Note: the PDK is modified. The flow below ran on IHP SG13G2 with a modified .lib file, in which the cells' delays, pin capacitances and power were randomly rescaled. The results are therefore not those of the original IHP SG13G2. The other PDK files (.lef, .gds, wire RC) are unchanged.

### src/rtl/fetch_unit.sv
// Instruction fetch stage: owns the fetch PC, issues in-order word requests to
// instruction memory and hands buffered words to the core over valid/ready.
module fetch_unit #(
  parameter logic [31:0] RESET_PC  = 32'h0000_0000,
  parameter int          BUF_DEPTH = 2
) (
  input  logic        clk,
  input  logic        reset,
  output logic        imem_req_valid,
  input  logic        imem_req_ready,
  output logic [31:0] imem_req_addr,
  input  logic        imem_rsp_valid,
  input  logic [31:0] imem_rsp_data,
  input  logic        redirect_valid,
  input  logic [31:0] redirect_pc,
  output logic        inst_valid,
  input  logic        inst_ready,
  output logic [31:0] inst_data,
  output logic [31:0] inst_pc
);

  localparam int PW = (BUF_DEPTH > 2) ? 2 : 1;
  localparam int CW = 3;
  localparam logic [CW-1:0] DEPTH_C = CW'(BUF_DEPTH);

  localparam logic [1:0] S_IDLE  = 2'd0;
  localparam logic [1:0] S_RUN   = 2'd1;
  localparam logic [1:0] S_FLUSH = 2'd2;

  logic [1:0]    state;
  logic [31:0]   fetch_pc;
  logic [CW-1:0] outstanding;
  logic [CW-1:0] drop_cnt;
  logic [CW-1:0] alloc_cnt;
  logic [PW-1:0] head_ptr;
  logic [PW-1:0] rsp_ptr;
  logic [PW-1:0] tail_ptr;

  logic [31:0]          ent_pc   [BUF_DEPTH];
  logic [31:0]          ent_data [BUF_DEPTH];
  logic [BUF_DEPTH-1:0] ent_full;

  logic          active;
  logic          credit_ok;
  logic          req_fire;
  logic          dropping;
  logic          rsp_write;
  logic          pop;
  logic [CW-1:0] inflight;
  logic [CW-1:0] redirect_drop;

  // Entries are allocated at request time, so alloc_cnt covers both the
  // words in flight and the words waiting for the core.
  always_comb begin
    active        = (state != S_IDLE);
    credit_ok     = ({1'b0, alloc_cnt} + {1'b0, drop_cnt}) < {1'b0, DEPTH_C};
    imem_req_valid = active && credit_ok && !redirect_valid;
    imem_req_addr = fetch_pc;
    req_fire      = imem_req_valid && imem_req_ready;
    dropping      = (state == S_FLUSH) && (drop_cnt != '0) && imem_rsp_valid;
    rsp_write     = active && !redirect_valid && imem_rsp_valid &&
                    (drop_cnt == '0) && (outstanding != '0);
    inst_valid    = ent_full[head_ptr];
    inst_data     = inst_valid ? ent_data[head_ptr] : 32'h0;
    inst_pc       = inst_valid ? ent_pc[head_ptr] : 32'h0;
    pop           = inst_valid && inst_ready && !redirect_valid;
    inflight      = outstanding + drop_cnt;
    redirect_drop = inflight - CW'(imem_rsp_valid && (inflight != '0));
  end

  // Control state: a redirect wins over everything else and restarts the
  // buffer accounting, leaving the old in-flight words to be dropped.
  always_ff @(posedge clk or posedge reset) begin
    if (reset) begin
      state       <= S_IDLE;
      fetch_pc    <= RESET_PC;
      outstanding <= '0;
      drop_cnt    <= '0;
      alloc_cnt   <= '0;
      head_ptr    <= '0;
      rsp_ptr     <= '0;
      tail_ptr    <= '0;
    end else if (redirect_valid) begin
      state       <= (redirect_drop != '0) ? S_FLUSH : S_RUN;
      fetch_pc    <= redirect_pc & ~32'h3;
      outstanding <= '0;
      drop_cnt    <= redirect_drop;
      alloc_cnt   <= '0;
      head_ptr    <= '0;
      rsp_ptr     <= '0;
      tail_ptr    <= '0;
    end else begin
      case (state)
        S_IDLE:  state <= S_RUN;
        S_FLUSH: if ((drop_cnt == '0) || (dropping && drop_cnt == CW'(1)))
                   state <= S_RUN;
        default: state <= state;
      endcase
      if (dropping)
        drop_cnt <= drop_cnt - CW'(1);
      if (req_fire) begin
        fetch_pc <= fetch_pc + 32'd4;
        tail_ptr <= tail_ptr + PW'(1);
      end
      if (rsp_write)
        rsp_ptr <= rsp_ptr + PW'(1);
      if (pop)
        head_ptr <= head_ptr + PW'(1);
      outstanding <= outstanding + CW'(req_fire) - CW'(rsp_write);
      alloc_cnt   <= alloc_cnt + CW'(req_fire) - CW'(pop);
    end
  end

  // Entry storage; request, response and pop always touch different slots.
  always_ff @(posedge clk or posedge reset) begin
    if (reset) begin
      ent_full <= '0;
      for (int i = 0; i < BUF_DEPTH; i++) begin
        ent_pc[i]   <= 32'h0;
        ent_data[i] <= 32'h0;
      end
    end else if (redirect_valid) begin
      ent_full <= '0;
    end else begin
      if (req_fire) begin
        ent_pc[tail_ptr]   <= fetch_pc;
        ent_full[tail_ptr] <= 1'b0;
      end
      if (rsp_write) begin
        ent_data[rsp_ptr] <= imem_rsp_data;
        ent_full[rsp_ptr] <= 1'b1;
      end
      if (pop)
        ent_full[head_ptr] <= 1'b0;
    end
  end

  a_credit_cap: assert property (@(posedge clk) disable iff (reset)
    ({1'b0, alloc_cnt} + {1'b0, drop_cnt}) <= {1'b0, DEPTH_C});
  a_out_le_alloc: assert property (@(posedge clk) disable iff (reset)
    outstanding <= alloc_cnt);

endmodule
### config.mk
export PLATFORM = ihp-sg13g2
export DESIGN_NAME = fetch_unit
export DESIGN_NICKNAME = d
export VERILOG_FILES = /design/src/rtl/fetch_unit.sv
export SDC_FILE = /design/constraint.sdc
export NUM_CORES = 1
export LEC_CHECK = 0
export BUFFER_PORTS_ARGS = -buffer_cell sg13g2_buf_4
export CORE_UTILIZATION = 40
export DETAILED_ROUTE_END_ITERATION = 10
export LIB_FILES = /design/modified/sg13g2_stdcell_typ_1p20V_25C.lib
export PLACE_DENSITY = 0.62
export RECOVER_POWER = 50
export SYNTH_ARGS = -nofsm -noshare
export SYNTH_HDL_FRONTEND = slang
export SYNTH_SLANG_ARGS = --single-unit
export TNS_END_PERCENT = 30
### constraint.sdc
create_clock -name clk -period 7 [get_ports clk]
set_input_delay 0.7 -clock clk [delete_from_list [all_inputs] [get_ports clk]]
set_output_delay 0.7 -clock clk [all_outputs]
set_load 0.03 [all_outputs]
### ihp-sg13g2_excerpts/config.mk
# Excerpt of ihp-sg13g2/config.mk
# A value set with ?= is a default, which the design's own settings replace.
export DONT_USE_CELLS += \
sg13g2_lgcp_1 \
sg13g2_sighold \
sg13g2_slgcp_1 \
sg13g2_dfrbp_2
export MIN_ROUTING_LAYER    ?= Metal2
export MAX_ROUTING_LAYER    ?= Metal5
### ihp-sg13g2_excerpts/tech.lef
# Excerpt of ihp-sg13g2/lef/sg13g2_tech.lef
LAYER Metal2
  TYPE ROUTING ;
  DIRECTION VERTICAL ;
  PITCH 0.48 ;
  WIDTH 0.20 ;
END Metal2
LAYER Metal3
  TYPE ROUTING ;
  DIRECTION HORIZONTAL ;
  PITCH 0.42 ;
  WIDTH 0.20 ;
END Metal3
LAYER Metal4
  TYPE ROUTING ;
  DIRECTION VERTICAL ;
  PITCH 0.48 ;
  WIDTH 0.20 ;
END Metal4
LAYER Metal5
  TYPE ROUTING ;
  DIRECTION HORIZONTAL ;
  PITCH 0.42 ;
  WIDTH 0.20 ;
END Metal5
# Excerpt of ihp-sg13g2/lef/sg13g2_stdcell.lef
SITE CoreSite
  CLASS CORE ;
  SIZE 0.48 BY 3.78 ;
END CoreSite
### ihp-sg13g2_excerpts/setRC.tcl
# Excerpt of ihp-sg13g2/setRC.tcl
# kohm/um and pF/um, for estimates until the routed wires are extracted.
set_layer_rc -layer Metal2 -resistance 2.53519E-03 -capacitance 1.69121E-04
set_layer_rc -layer Metal3 -resistance 1.54329E-03 -capacitance 1.82832E-04
set_layer_rc -layer Metal4 -resistance 6.31424E-04 -capacitance 1.66454E-04
set_layer_rc -layer Metal5 -resistance 6.84051E-04 -capacitance 8.57431E-05
set_wire_rc -signal -resistance 2.07259E-03 -capacitance 1.73072E-04
set_wire_rc -clock -resistance 2.48603E-03 -capacitance 1.44812E-04
### ihp-sg13g2_excerpts/modified/cells.lib
/* modified .lib (not the original values) */
/* Excerpt of the modified library that the flow read. Cells: for some kinds of gate, the type with
   the most total area after synthesis. It also covers part of the worst setup path after layout.
   Delay tables are given for some arcs of that path, cut to the rows and columns near its slews and
   loads. Further tables are examples, with their first few index points only. Other cells,
   attributes and tables are omitted. */
/* /design/modified/sg13g2_stdcell_typ_1p20V_25C.lib (modified) */
library (sg13g2_stdcell_typ_1p20V_25C) {
  delay_model : table_lookup;
  capacitive_load_unit (1,pf);
  leakage_power_unit : "1pW";
  time_unit : "1ns";
  voltage_unit : "1V";
  nom_voltage : 1.2;
  power_lut_template (POWER_7x7ds1) {
    variable_1 : input_transition_time;
    variable_2 : total_output_net_capacitance;
  }
  lu_table_template (TIMING_DELAY_7x7ds1) {
    variable_1 : input_net_transition;
    variable_2 : total_output_net_capacitance;
  }
  power_lut_template (passive_POWER_7x1ds1) {
    variable_1 : input_transition_time;
  }
  cell (sg13g2_a21oi_1) {
    area : 9.072;
    cell_leakage_power : 59.528;
    pin (Y) {
      direction : "output";
      function : "!((A1*A2)+B1)";
      max_capacitance : 0.3;
      timing () {
        related_pin : "A2";
        timing_sense : negative_unate;
        timing_type : combinational;
        cell_fall (TIMING_DELAY_7x7ds1) {
          index_1 ("0.0186, 0.0966, 0.174");
          index_2 ("0.001, 0.0234");
          values ( \
            "0.0367302, 0.116124", \
            "0.0609212, 0.14749", \
            "0.076823, 0.174655" \
          );
        }
      }
      internal_power () {
        related_pin : "B1";
        rise_power (POWER_7x7ds1) {
          index_1 ("0.0186, 0.0966, 0.174");
          index_2 ("0.001, 0.0234, 0.039");
          values ( \
            "0.00211659, 0.00253889, 0.00249994", \
            "0.00206049, 0.00230401, 0.00234934", \
            "0.00220583, 0.00223176, 0.00228792" \
          );
        }
      }
    }
    pin (A1) {
      direction : "input";
      capacitance : 0.00271253;
    }
    pin (A2) {
      direction : "input";
      capacitance : 0.00274454;
    }
    pin (B1) {
      direction : "input";
      capacitance : 0.00259046;
    }
  }
  cell (sg13g2_and4_1) {
    area : 14.5152;
    cell_leakage_power : 94.1836;
    pin (X) {
      direction : "output";
      function : "(A*B*C*D)";
      max_capacitance : 0.3;
      timing () {
        related_pin : "A";
        timing_sense : positive_unate;
        timing_type : combinational;
        cell_rise (TIMING_DELAY_7x7ds1) {
          index_1 ("0.0186, 0.0966, 0.174");
          index_2 ("0.001, 0.0234, 0.039");
          values ( \
            "0.100129, 0.173052, 0.213152", \
            "0.126597, 0.200123, 0.240152", \
            "0.148214, 0.222548, 0.262843" \
          );
        }
      }
    }
    pin (A) {
      direction : "input";
      capacitance : 0.00215649;
    }
    pin (B) {
      direction : "input";
      capacitance : 0.00227117;
    }
    pin (C) {
      direction : "input";
      capacitance : 0.00226698;
    }
    pin (D) {
      direction : "input";
      capacitance : 0.00227423;
    }
  }
  cell (sg13g2_buf_1) {
    area : 7.2576;
    cell_leakage_power : 67.2934;
    pin (X) {
      direction : "output";
      function : "A";
      max_capacitance : 0.3;
      timing () {
        related_pin : "A";
        timing_sense : positive_unate;
        timing_type : combinational;
        cell_rise (TIMING_DELAY_7x7ds1) {
          index_1 ("0.0186, 0.0966, 0.174");
          index_2 ("0.0234, 0.039");
          values ( \
            "0.0853331, 0.117579", \
            "0.110429, 0.142727", \
            "0.126376, 0.158614" \
          );
        }
      }
    }
    pin (A) {
      direction : "input";
      capacitance : 0.00262553;
    }
  }
  cell (sg13g2_buf_4) {
    area : 14.5152;
    pin (X) {
      direction : "output";
      function : "A";
      max_capacitance : 1.2;
      timing () {
        related_pin : "A";
        timing_sense : positive_unate;
        timing_type : combinational;
        cell_rise (TIMING_DELAY_7x7ds1) {
          index_1 ("0.0186, 0.0966");
          index_2 ("0.001, 0.0936");
          values ( \
            "0.0524384, 0.108389", \
            "0.0832959, 0.140122" \
          );
        }
      }
    }
    pin (A) {
      direction : "input";
      capacitance : 0.00429449;
    }
  }
  cell (sg13g2_dfrbpq_1) {
    area : 48.9888;
    cell_leakage_power : 331.835;
    pin (Q) {
      direction : "output";
      function : "IQ";
      max_capacitance : 0.3;
      timing () {
        related_pin : "CLK";
        timing_sense : non_unate;
        timing_type : rising_edge;
        cell_rise (TIMING_DELAY_7x7ds1) {
          index_1 ("0.0186, 0.0966");
          index_2 ("0.001, 0.0234");
          values ( \
            "0.143807, 0.203832", \
            "0.178372, 0.238926" \
          );
        }
      }
    }
    pin (CLK) {
      direction : "input";
      capacitance : 0.00332362;
      internal_power () {
        rise_power (passive_POWER_7x1ds1) {
          index_1 ("0.0186, 0.0966");
          values ( \
            "0.00806416, 0.00778216" \
          );
        }
      }
    }
    pin (D) {
      direction : "input";
      capacitance : 0.00170354;
    }
    pin (RESET_B) {
      direction : "input";
      capacitance : 0.00610399;
    }
    ff (IQ,IQN) {
      clear : "RESET_B'";
      clocked_on : "CLK";
      next_state : "D";
    }
  }
  cell (sg13g2_inv_1) {
    area : 5.4432;
    cell_leakage_power : 52.2927;
    pin (Y) {
      direction : "output";
      function : "!(A)";
      max_capacitance : 0.3;
      timing () {
        related_pin : "A";
        timing_sense : negative_unate;
        timing_type : combinational;
        cell_rise (TIMING_DELAY_7x7ds1) {
          index_1 ("0.0186, 0.0966, 0.174");
          index_2 ("0.001, 0.0234");
          values ( \
            "0.0180969, 0.0747093", \
            "0.0350534, 0.112094", \
            "0.0435242, 0.141706" \
          );
        }
      }
    }
    pin (A) {
      direction : "input";
      capacitance : 0.00338359;
    }
  }
  cell (sg13g2_mux2_1) {
    area : 18.144;
    cell_leakage_power : 194.608;
    pin (X) {
      direction : "output";
      function : "(!S*A0)+(S*A1)";
      max_capacitance : 0.3;
      timing () {
        related_pin : "A0";
        timing_sense : positive_unate;
        timing_type : combinational;
        cell_rise (TIMING_DELAY_7x7ds1) {
          index_1 ("0.0186, 0.0966, 0.174");
          index_2 ("0.001, 0.0234");
          values ( \
            "0.0668757, 0.126655", \
            "0.0969375, 0.156998", \
            "0.117394, 0.178211" \
          );
        }
      }
      internal_power () {
        related_pin : "S";
        rise_power (POWER_7x7ds1) {
          index_1 ("0.0186, 0.0966, 0.174");
          index_2 ("0.001, 0.0234");
          values ( \
            "0.0125259, 0.0130512", \
            "0.0123999, 0.0128985", \
            "0.0123568, 0.0127577" \
          );
        }
      }
    }
    pin (A0) {
      direction : "input";
      capacitance : 0.00225225;
    }
    pin (A1) {
      direction : "input";
      capacitance : 0.00233653;
    }
    pin (S) {
      direction : "input";
      capacitance : 0.00409075;
    }
  }
  cell (sg13g2_nand2_1) {
    area : 7.2576;
    cell_leakage_power : 53.6221;
    pin (Y) {
      direction : "output";
      function : "!(A*B)";
      max_capacitance : 0.3;
      timing () {
        related_pin : "A";
        timing_sense : negative_unate;
        timing_type : combinational;
        cell_rise (TIMING_DELAY_7x7ds1) {
          index_1 ("0.0186, 0.0966, 0.174");
          index_2 ("0.001, 0.0234");
          values ( \
            "0.0172657, 0.0660138", \
            "0.0332163, 0.0984299", \
            "0.0411763, 0.124114" \
          );
        }
      }
    }
    pin (A) {
      direction : "input";
      capacitance : 0.00268391;
    }
    pin (B) {
      direction : "input";
      capacitance : 0.00276965;
    }
  }
  cell (sg13g2_nor2_1) {
    area : 7.2576;
    pin (Y) {
      direction : "output";
      function : "!(A+B)";
      max_capacitance : 0.3;
      timing () {
        related_pin : "B";
        timing_sense : negative_unate;
        timing_type : combinational;
        cell_rise (TIMING_DELAY_7x7ds1) {
          index_1 ("0.0186, 0.0966, 0.174");
          index_2 ("0.001, 0.0234");
          values ( \
            "0.0347348, 0.164526", \
            "0.0571519, 0.199124", \
            "0.0692607, 0.23172" \
          );
        }
      }
    }
    pin (A) {
      direction : "input";
      capacitance : 0.00319271;
    }
    pin (B) {
      direction : "input";
      capacitance : 0.00306501;
    }
  }
  cell (sg13g2_nor2b_1) {
    area : 9.072;
    cell_leakage_power : 65.129;
    pin (Y) {
      direction : "output";
      function : "!(A+!B_N)";
      max_capacitance : 0.3;
    }
    pin (A) {
      direction : "input";
      capacitance : 0.00306965;
    }
    pin (B_N) {
      direction : "input";
      capacitance : 0.00237923;
    }
  }
  cell (sg13g2_o21ai_1) {
    area : 9.072;
    cell_leakage_power : 105.111;
    pin (Y) {
      direction : "output";
      function : "!((A1+A2)*B1)";
      max_capacitance : 0.3;
      timing () {
        related_pin : "A1";
        timing_sense : negative_unate;
        timing_type : combinational;
        cell_rise (TIMING_DELAY_7x7ds1) {
          index_1 ("0.0186, 0.0966");
          index_2 ("0.001, 0.0234");
          values ( \
            "0.0574837, 0.192319", \
            "0.0819995, 0.220188" \
          );
        }
      }
    }
    pin (A1) {
      direction : "input";
      capacitance : 0.00354013;
    }
    pin (A2) {
      direction : "input";
      capacitance : 0.00350763;
    }
    pin (B1) {
      direction : "input";
      capacitance : 0.00337011;
    }
  }
  cell (sg13g2_or4_1) {
    area : 14.5152;
    cell_leakage_power : 70.7421;
    pin (X) {
      direction : "output";
      function : "(A+B+C+D)";
      max_capacitance : 0.3;
      timing () {
        related_pin : "A";
        timing_sense : positive_unate;
        timing_type : combinational;
        cell_rise (TIMING_DELAY_7x7ds1) {
          index_1 ("0.0186, 0.0966, 0.174");
          index_2 ("0.001, 0.0234");
          values ( \
            "0.072954, 0.148166", \
            "0.11948, 0.194527", \
            "0.151631, 0.228012" \
          );
        }
      }
    }
    pin (A) {
      direction : "input";
      capacitance : 0.0024067;
    }
    pin (B) {
      direction : "input";
      capacitance : 0.00232235;
    }
    pin (C) {
      direction : "input";
      capacitance : 0.00229188;
    }
    pin (D) {
      direction : "input";
      capacitance : 0.00221553;
    }
  }
  cell (sg13g2_tielo) {
    area : 7.2576;
    cell_leakage_power : 32.9734;
    pin (L_LO) {
      direction : "output";
      function : "0";
    }
  }
  cell (sg13g2_xnor2_1) {
    area : 14.5152;
    cell_leakage_power : 163.604;
    pin (Y) {
      direction : "output";
      function : "!(A^B)";
      max_capacitance : 0.3;
      timing () {
        related_pin : "A";
        timing_sense : non_unate;
        timing_type : combinational;
        cell_rise (TIMING_DELAY_7x7ds1) {
          index_1 ("0.0186, 0.0966, 0.174");
          index_2 ("0.001, 0.0234");
          values ( \
            "0.0440608, 0.150996", \
            "0.0663696, 0.177052", \
            "0.0802282, 0.199557" \
          );
        }
      }
    }
    pin (A) {
      direction : "input";
      capacitance : 0.00556557;
    }
    pin (B) {
      direction : "input";
      capacitance : 0.00503743;
    }
  }
}
(results with the modified .lib)
The excerpt's cells in the synthesized netlist:

Instances and area
* dfrbpq_1: number 170, area 8328.1 sq um
* mux2_1: number 114, area 2068.4 sq um
* a21oi_1: number 90, area 816.5 sq um
* nor2b_1: number 72, area 653.2 sq um
* nor2_1: number 88, area 638.7 sq um
* nand2_1: number 53, area 384.7 sq um
* o21ai_1: number 42, area 381.0 sq um
* buf_1: number 44, area 319.3 sq um
* inv_1: number 27, area 147.0 sq um
* and4_1: number 8, area 116.1 sq um
* buf_4: number 8, area 116.1 sq um
* xnor2_1: number 7, area 101.6 sq um
* or4_1: number 3, area 43.5 sq um
* tielo: number 1, area 7.3 sq um
* other types (22): number 153, area 1661.3 sq um
* all cells: number 880, area 15782.7 sq um

Worst setup path after layout, arc by arc:

With extracted wires. A load is pins plus wire; the timer also models wire resistance, so a delay can differ from the table's value at that load.

* path kind: register to output
* clock arrival at the launching flip-flop: 0.2735 ns

Arcs
* dfrbpq_1: timing arc CLK->Q, edges rise->rise, input wire delay 0.0000 ns, input transition 0.0203 ns, fanout 4, load capacitance 0.0151 pF, arc delay 0.1822 ns, arrival at the output 0.4557 ns
* buf_1: timing arc A->X, edges rise->rise, input wire delay 0.0001 ns, input transition 0.0639 ns, fanout 8, load capacitance 0.0343 pF, arc delay 0.1220 ns, arrival at the output 0.5778 ns
* buf_1: timing arc A->X, edges rise->rise, input wire delay 0.0006 ns, input transition 0.1077 ns, fanout 8, load capacitance 0.0356 pF, arc delay 0.1377 ns, arrival at the output 0.7161 ns
* buf_1: timing arc A->X, edges rise->rise, input wire delay 0.0005 ns, input transition 0.1116 ns, fanout 7, load capacitance 0.0331 pF, arc delay 0.1333 ns, arrival at the output 0.8499 ns
* buf_1: timing arc A->X, edges rise->rise, input wire delay 0.0001 ns, input transition 0.1040 ns, fanout 6, load capacitance 0.0250 pF, arc delay 0.1150 ns, arrival at the output 0.9650 ns
* buf_1: timing arc A->X, edges rise->rise, input wire delay 0.0003 ns, input transition 0.0800 ns, fanout 7, load capacitance 0.0326 pF, arc delay 0.1237 ns, arrival at the output 1.0890 ns
* buf_1: timing arc A->X, edges rise->rise, input wire delay 0.0004 ns, input transition 0.1028 ns, fanout 8, load capacitance 0.0385 pF, arc delay 0.1426 ns, arrival at the output 1.2320 ns
* buf_1: timing arc A->X, edges rise->rise, input wire delay 0.0003 ns, input transition 0.1199 ns, fanout 6, load capacitance 0.0244 pF, arc delay 0.1171 ns, arrival at the output 1.3495 ns
* a21oi_1: timing arc A2->Y, edges rise->fall, input wire delay 0.0002 ns, input transition 0.0784 ns, fanout 1, load capacitance 0.0092 pF, arc delay 0.0862 ns, arrival at the output 1.4359 ns
* nor2_1: timing arc B->Y, edges fall->rise, input wire delay 0.0002 ns, input transition 0.0626 ns, fanout 1, load capacitance 0.0049 pF, arc delay 0.0711 ns, arrival at the output 1.5071 ns
* buf_4: timing arc A->X, edges rise->rise, input wire delay 0.0000 ns, input transition 0.0631 ns, fanout 1, load capacitance 0.0323 pF, arc delay 0.0889 ns, arrival at the output 1.5960 ns

* data arrival time: 1.5964 ns
* required time: 6.3000 ns
* setup slack: 4.7036 ns

(results with the modified .lib)
==> reports/metrics.csv <==
stage,metric,value,unit
outcome,status,finished with violations,
cells_and_area,n_antenna_cell,0,
pwr,power.total,2.837,mW
clock_tree,cts_setup_buffers,0,
yosys,ys_ff_latch,170,
die,ioPinCount,168,
clock_tree,cts.sinks,170,
cells_and_area,drive_gt1_share,16.31,%
drt,avgViaCountPerCell,6.134,
setup_path,worstSetupStartpointType,flip-flop,
sta,rsz0062_at_grt,false,
setup_path,worst_ep_required_time,6.30,ns
sta,tightest_slew,0.5172,ns
global_route,track_usage,8.049,%
sta,slew_viol_final,0,
setup_path,cp-endpoint,inst_pc[29],
place,portBuffers,161,
yosys,synth.avg_cell_area,17.94,sq um
sta,fin_crit_sh,32.81,%
setup_path,ff2ff_path_depth,7,
drt,avgRoutedWirePerCell,29.23,microns
cells_and_area,final_cell_count_no_fill,1128,
place,placed_area,18210,sq um
global_route,grt_use_metal2,19.28,%
place,gp_congestion,0.5403,
sta,min_period,2.296,ns
setup_path,endpoint_kind,primary output,
drt,drt_pre_antenna_iters,4,
setup_path,critPathLaunch,head_ptr,
setup_path,worstPathArrival,1.60,ns
drt,vias,6919,
global_route,grt_max_degree,17,
clock_tree,clkTransAtPathRegs,0.02,ns
die,rows,52,
yosys,syn_area,15780,sq um
yosys,seq_area_frac_synth,52.77,%
die,tap-cell-count,0,
clock_tree,cts_buffer_depth,3,
clock_tree,clkLatencyLatePin,0.29,ns
clock_tree,cts_tree,built,
yosys,syn_inst,880,
sta,finalSetupTns,0,ns
place,hpwl,25680,microns
drt,drtIter0Drc,289,
clock_tree,root_buffer,buf_8,
die,initial_core_util,40.51,%
global_route,grt-ovfl-total,0,
die,die_h,233.6,microns
drt,drc,0,
global_route,grt_use_metal4,0.08779,%
cells_and_area,finalInstanceArea,19500,sq um
clock_tree,post_cts_resized,0,
cells_and_area,nets,1190,
yosys,synth_ff_type,dfrbpq_1,
die,dieArea,54590,sq um
global_route,antenna_found_initial,0,
run,cap_violations,0,
setup_path,max_stage_delay,0.18,ns
setup_path,crit_type,flip-flop to primary output,
sta,drv_fanout,1,
pwr,power_density,145.5,nW/um^2
global_route,grt_pass1_wl,51220,microns
pwr,ir_drop,1.986,mV
sta,skew,0.02374,ns
setup_path,timing.rr.start,alloc_cnt[1],
setup_path,crit_slowest_cell,dfrbpq_1,
global_route,use_metal3,13.40,%
yosys,yosysWarnings,1,
clock_tree,numCtsBuffers,49,
sta,max_freq,435.5,MHz
drt,routed_wl,32970,microns
sta,max_slew_margin,79.37,%
hold_path,hp-class,flip-flop to flip-flop,
place,preCtsSetupSlack,4.853,ns
die,dieWidth,233.6,microns
global_route,busiest_layer,Metal2,
drt,drtAntennaViolNets,0,
place,dp_cells,1069,
yosys,synth_cell_types,36,
cells_and_area,area_growth,23.57,%
cells_and_area,fillCellCount,2222,
setup_path,cp_max_fo,8,
global_route,grt_pass1_vias,7324,
sta,setup_ws,4.704,ns
clock_tree,htreeDepth,5,
sta,setup_viol,0,
die,design.core.area,38970,sq um
clock_tree,cts_hold_buffers,0,
sta,hold_viol,0,
setup_path,critPathMostFrequentCell,buf_1,
setup_path,regToRegSetupSlack,5.11,ns
setup_path,rr_endpoint,ent_pc[62],
pwr,p_leak,785.3,nW
outcome,violations,fanout limit,
setup_path,path_cells,"buf_1, buf_1, buf_1, buf_1, buf_1, buf_1, buf_1, a21oi_1, nor2_1, buf_4",
report_power, final:
group | switching, mW | internal, mW | total (mW)
registers | 0.101 | 1.22 | 1.32
clock network | 0.359 | 0.627 | 0.987
logic | 0.243 | 0.282 | 0.525
total | 0.703 | 2.13 | 2.84
cells in the final DEF, fill, tap and decap left out, types with 19 or more instances in the layout:
| cell type | n |
|---|---|
| mux2_1 | 114 |
| dfrbpq_1 | 170 |
| buf_1 | 130 |
| nand2_1 | 55 |
| a21oi_1 | 90 |
| nand3_1 | 28 |
| nor2_1 | 90 |
| inv_1 | 37 |
| buf_4 | 128 |
| buf_8 | 33 |
| a22oi_1 | 19 |
| nor2b_1 | 72 |
| o21ai_1 | 42 |
synth_stat cells, types with 19 or more instances:
cell	instances	share of area, %
buf_1	44	2.0
mux2_1	114	13
o21ai_1	42	2.4
buf_2	20	1.1
a21oi_1	90	5.2
nand2_1	53	2.4
dfrbpq_1	170	53
a22oi_1	19	1.3
nand3_1	28	1.6
nor2_1	88	4.0
nor2b_1	72	4.1
inv_1	27	0.93
cell families (layout without fill, tap and decap cells):
family / after synthesis / count (layout) / share of synthesized area, %
AOI/OAI and AO/OA: 161 / 161 / 9.767
xor gates and xnor gates: 10 / 10 / 0.9197
DFF: 170 / 170 / 52.77
and+or+nand+nor: 321 / 321 / 18.03
other: 1 / 4 / 0.04598
muxes: 117 / 117 / 13.48
buffers and inverters: 100 / 345 / 4.989
worst max-delay path: cells and delay by family, from the launching register on:
| kind | cells | cell delay [ns] |
|---|---|---|
| AOI/OAI and AO/OA | 1 | 0.09 |
| buffers and inverters | 8 | 0.98 |
| DFF | 1 | 0.18 |
| and+or+nand+nor | 1 | 0.07 |
flip-flops by register name, summed over array words and instances, names as in the netlist:
name           cells
alloc_cnt          3
drop_cnt           3
ent_data          64
ent_full           2
ent_pc            60
head_ptr           1
imem_req_addr     30
outstanding        3
rsp_ptr            1
state              2
tail_ptr           1
per-layer routing:
metal	up-vias	wire, microns
Metal4	0	392
Metal2	3193	16990
Metal5	-	0
Metal3	77	15580
Metal1	3649	-
final cells by class:
cell class	count	area, sq um	share of cell area [%]
inverter	27	147.0	0.7536
clock inverter	10	54.43	0.2791
tie	4	29.03	0.1489
timing repair buffer	259	2816	14.44
multi-input combinational	609	6624	33.97
sequential	170	8328	42.70
clock buffer	49	1504	7.712
worst min-delay path by stage:
stage | startpoint | to | slack, ns | cells past startpoint
floorplan | ent_pc[10] | ent_pc[10] | 0.23 | 2
global placement | ent_pc[13] | ent_pc[13] | 0.24 | 2
detailed placement | ent_pc[13] | ent_pc[13] | 0.24 | 2
CTS | ent_pc[13] | ent_pc[13] | 0.25 | 2
global route | ent_pc[24] | ent_pc[24] | 0.26 | 2
finish | ent_pc[24] | ent_pc[24] | 0.25 | 2
per-stage QoR:
step	utilization, %	hold WS, ns
after global routing	50.05	0.2617
after CTS	50.74	0.2497
after detailed placement	46.74	0.2443
after global placement	46.74	0.2392
final	50.05	0.2481
after floorplan	-	0.2322
(Power assumes the default switching activity.)
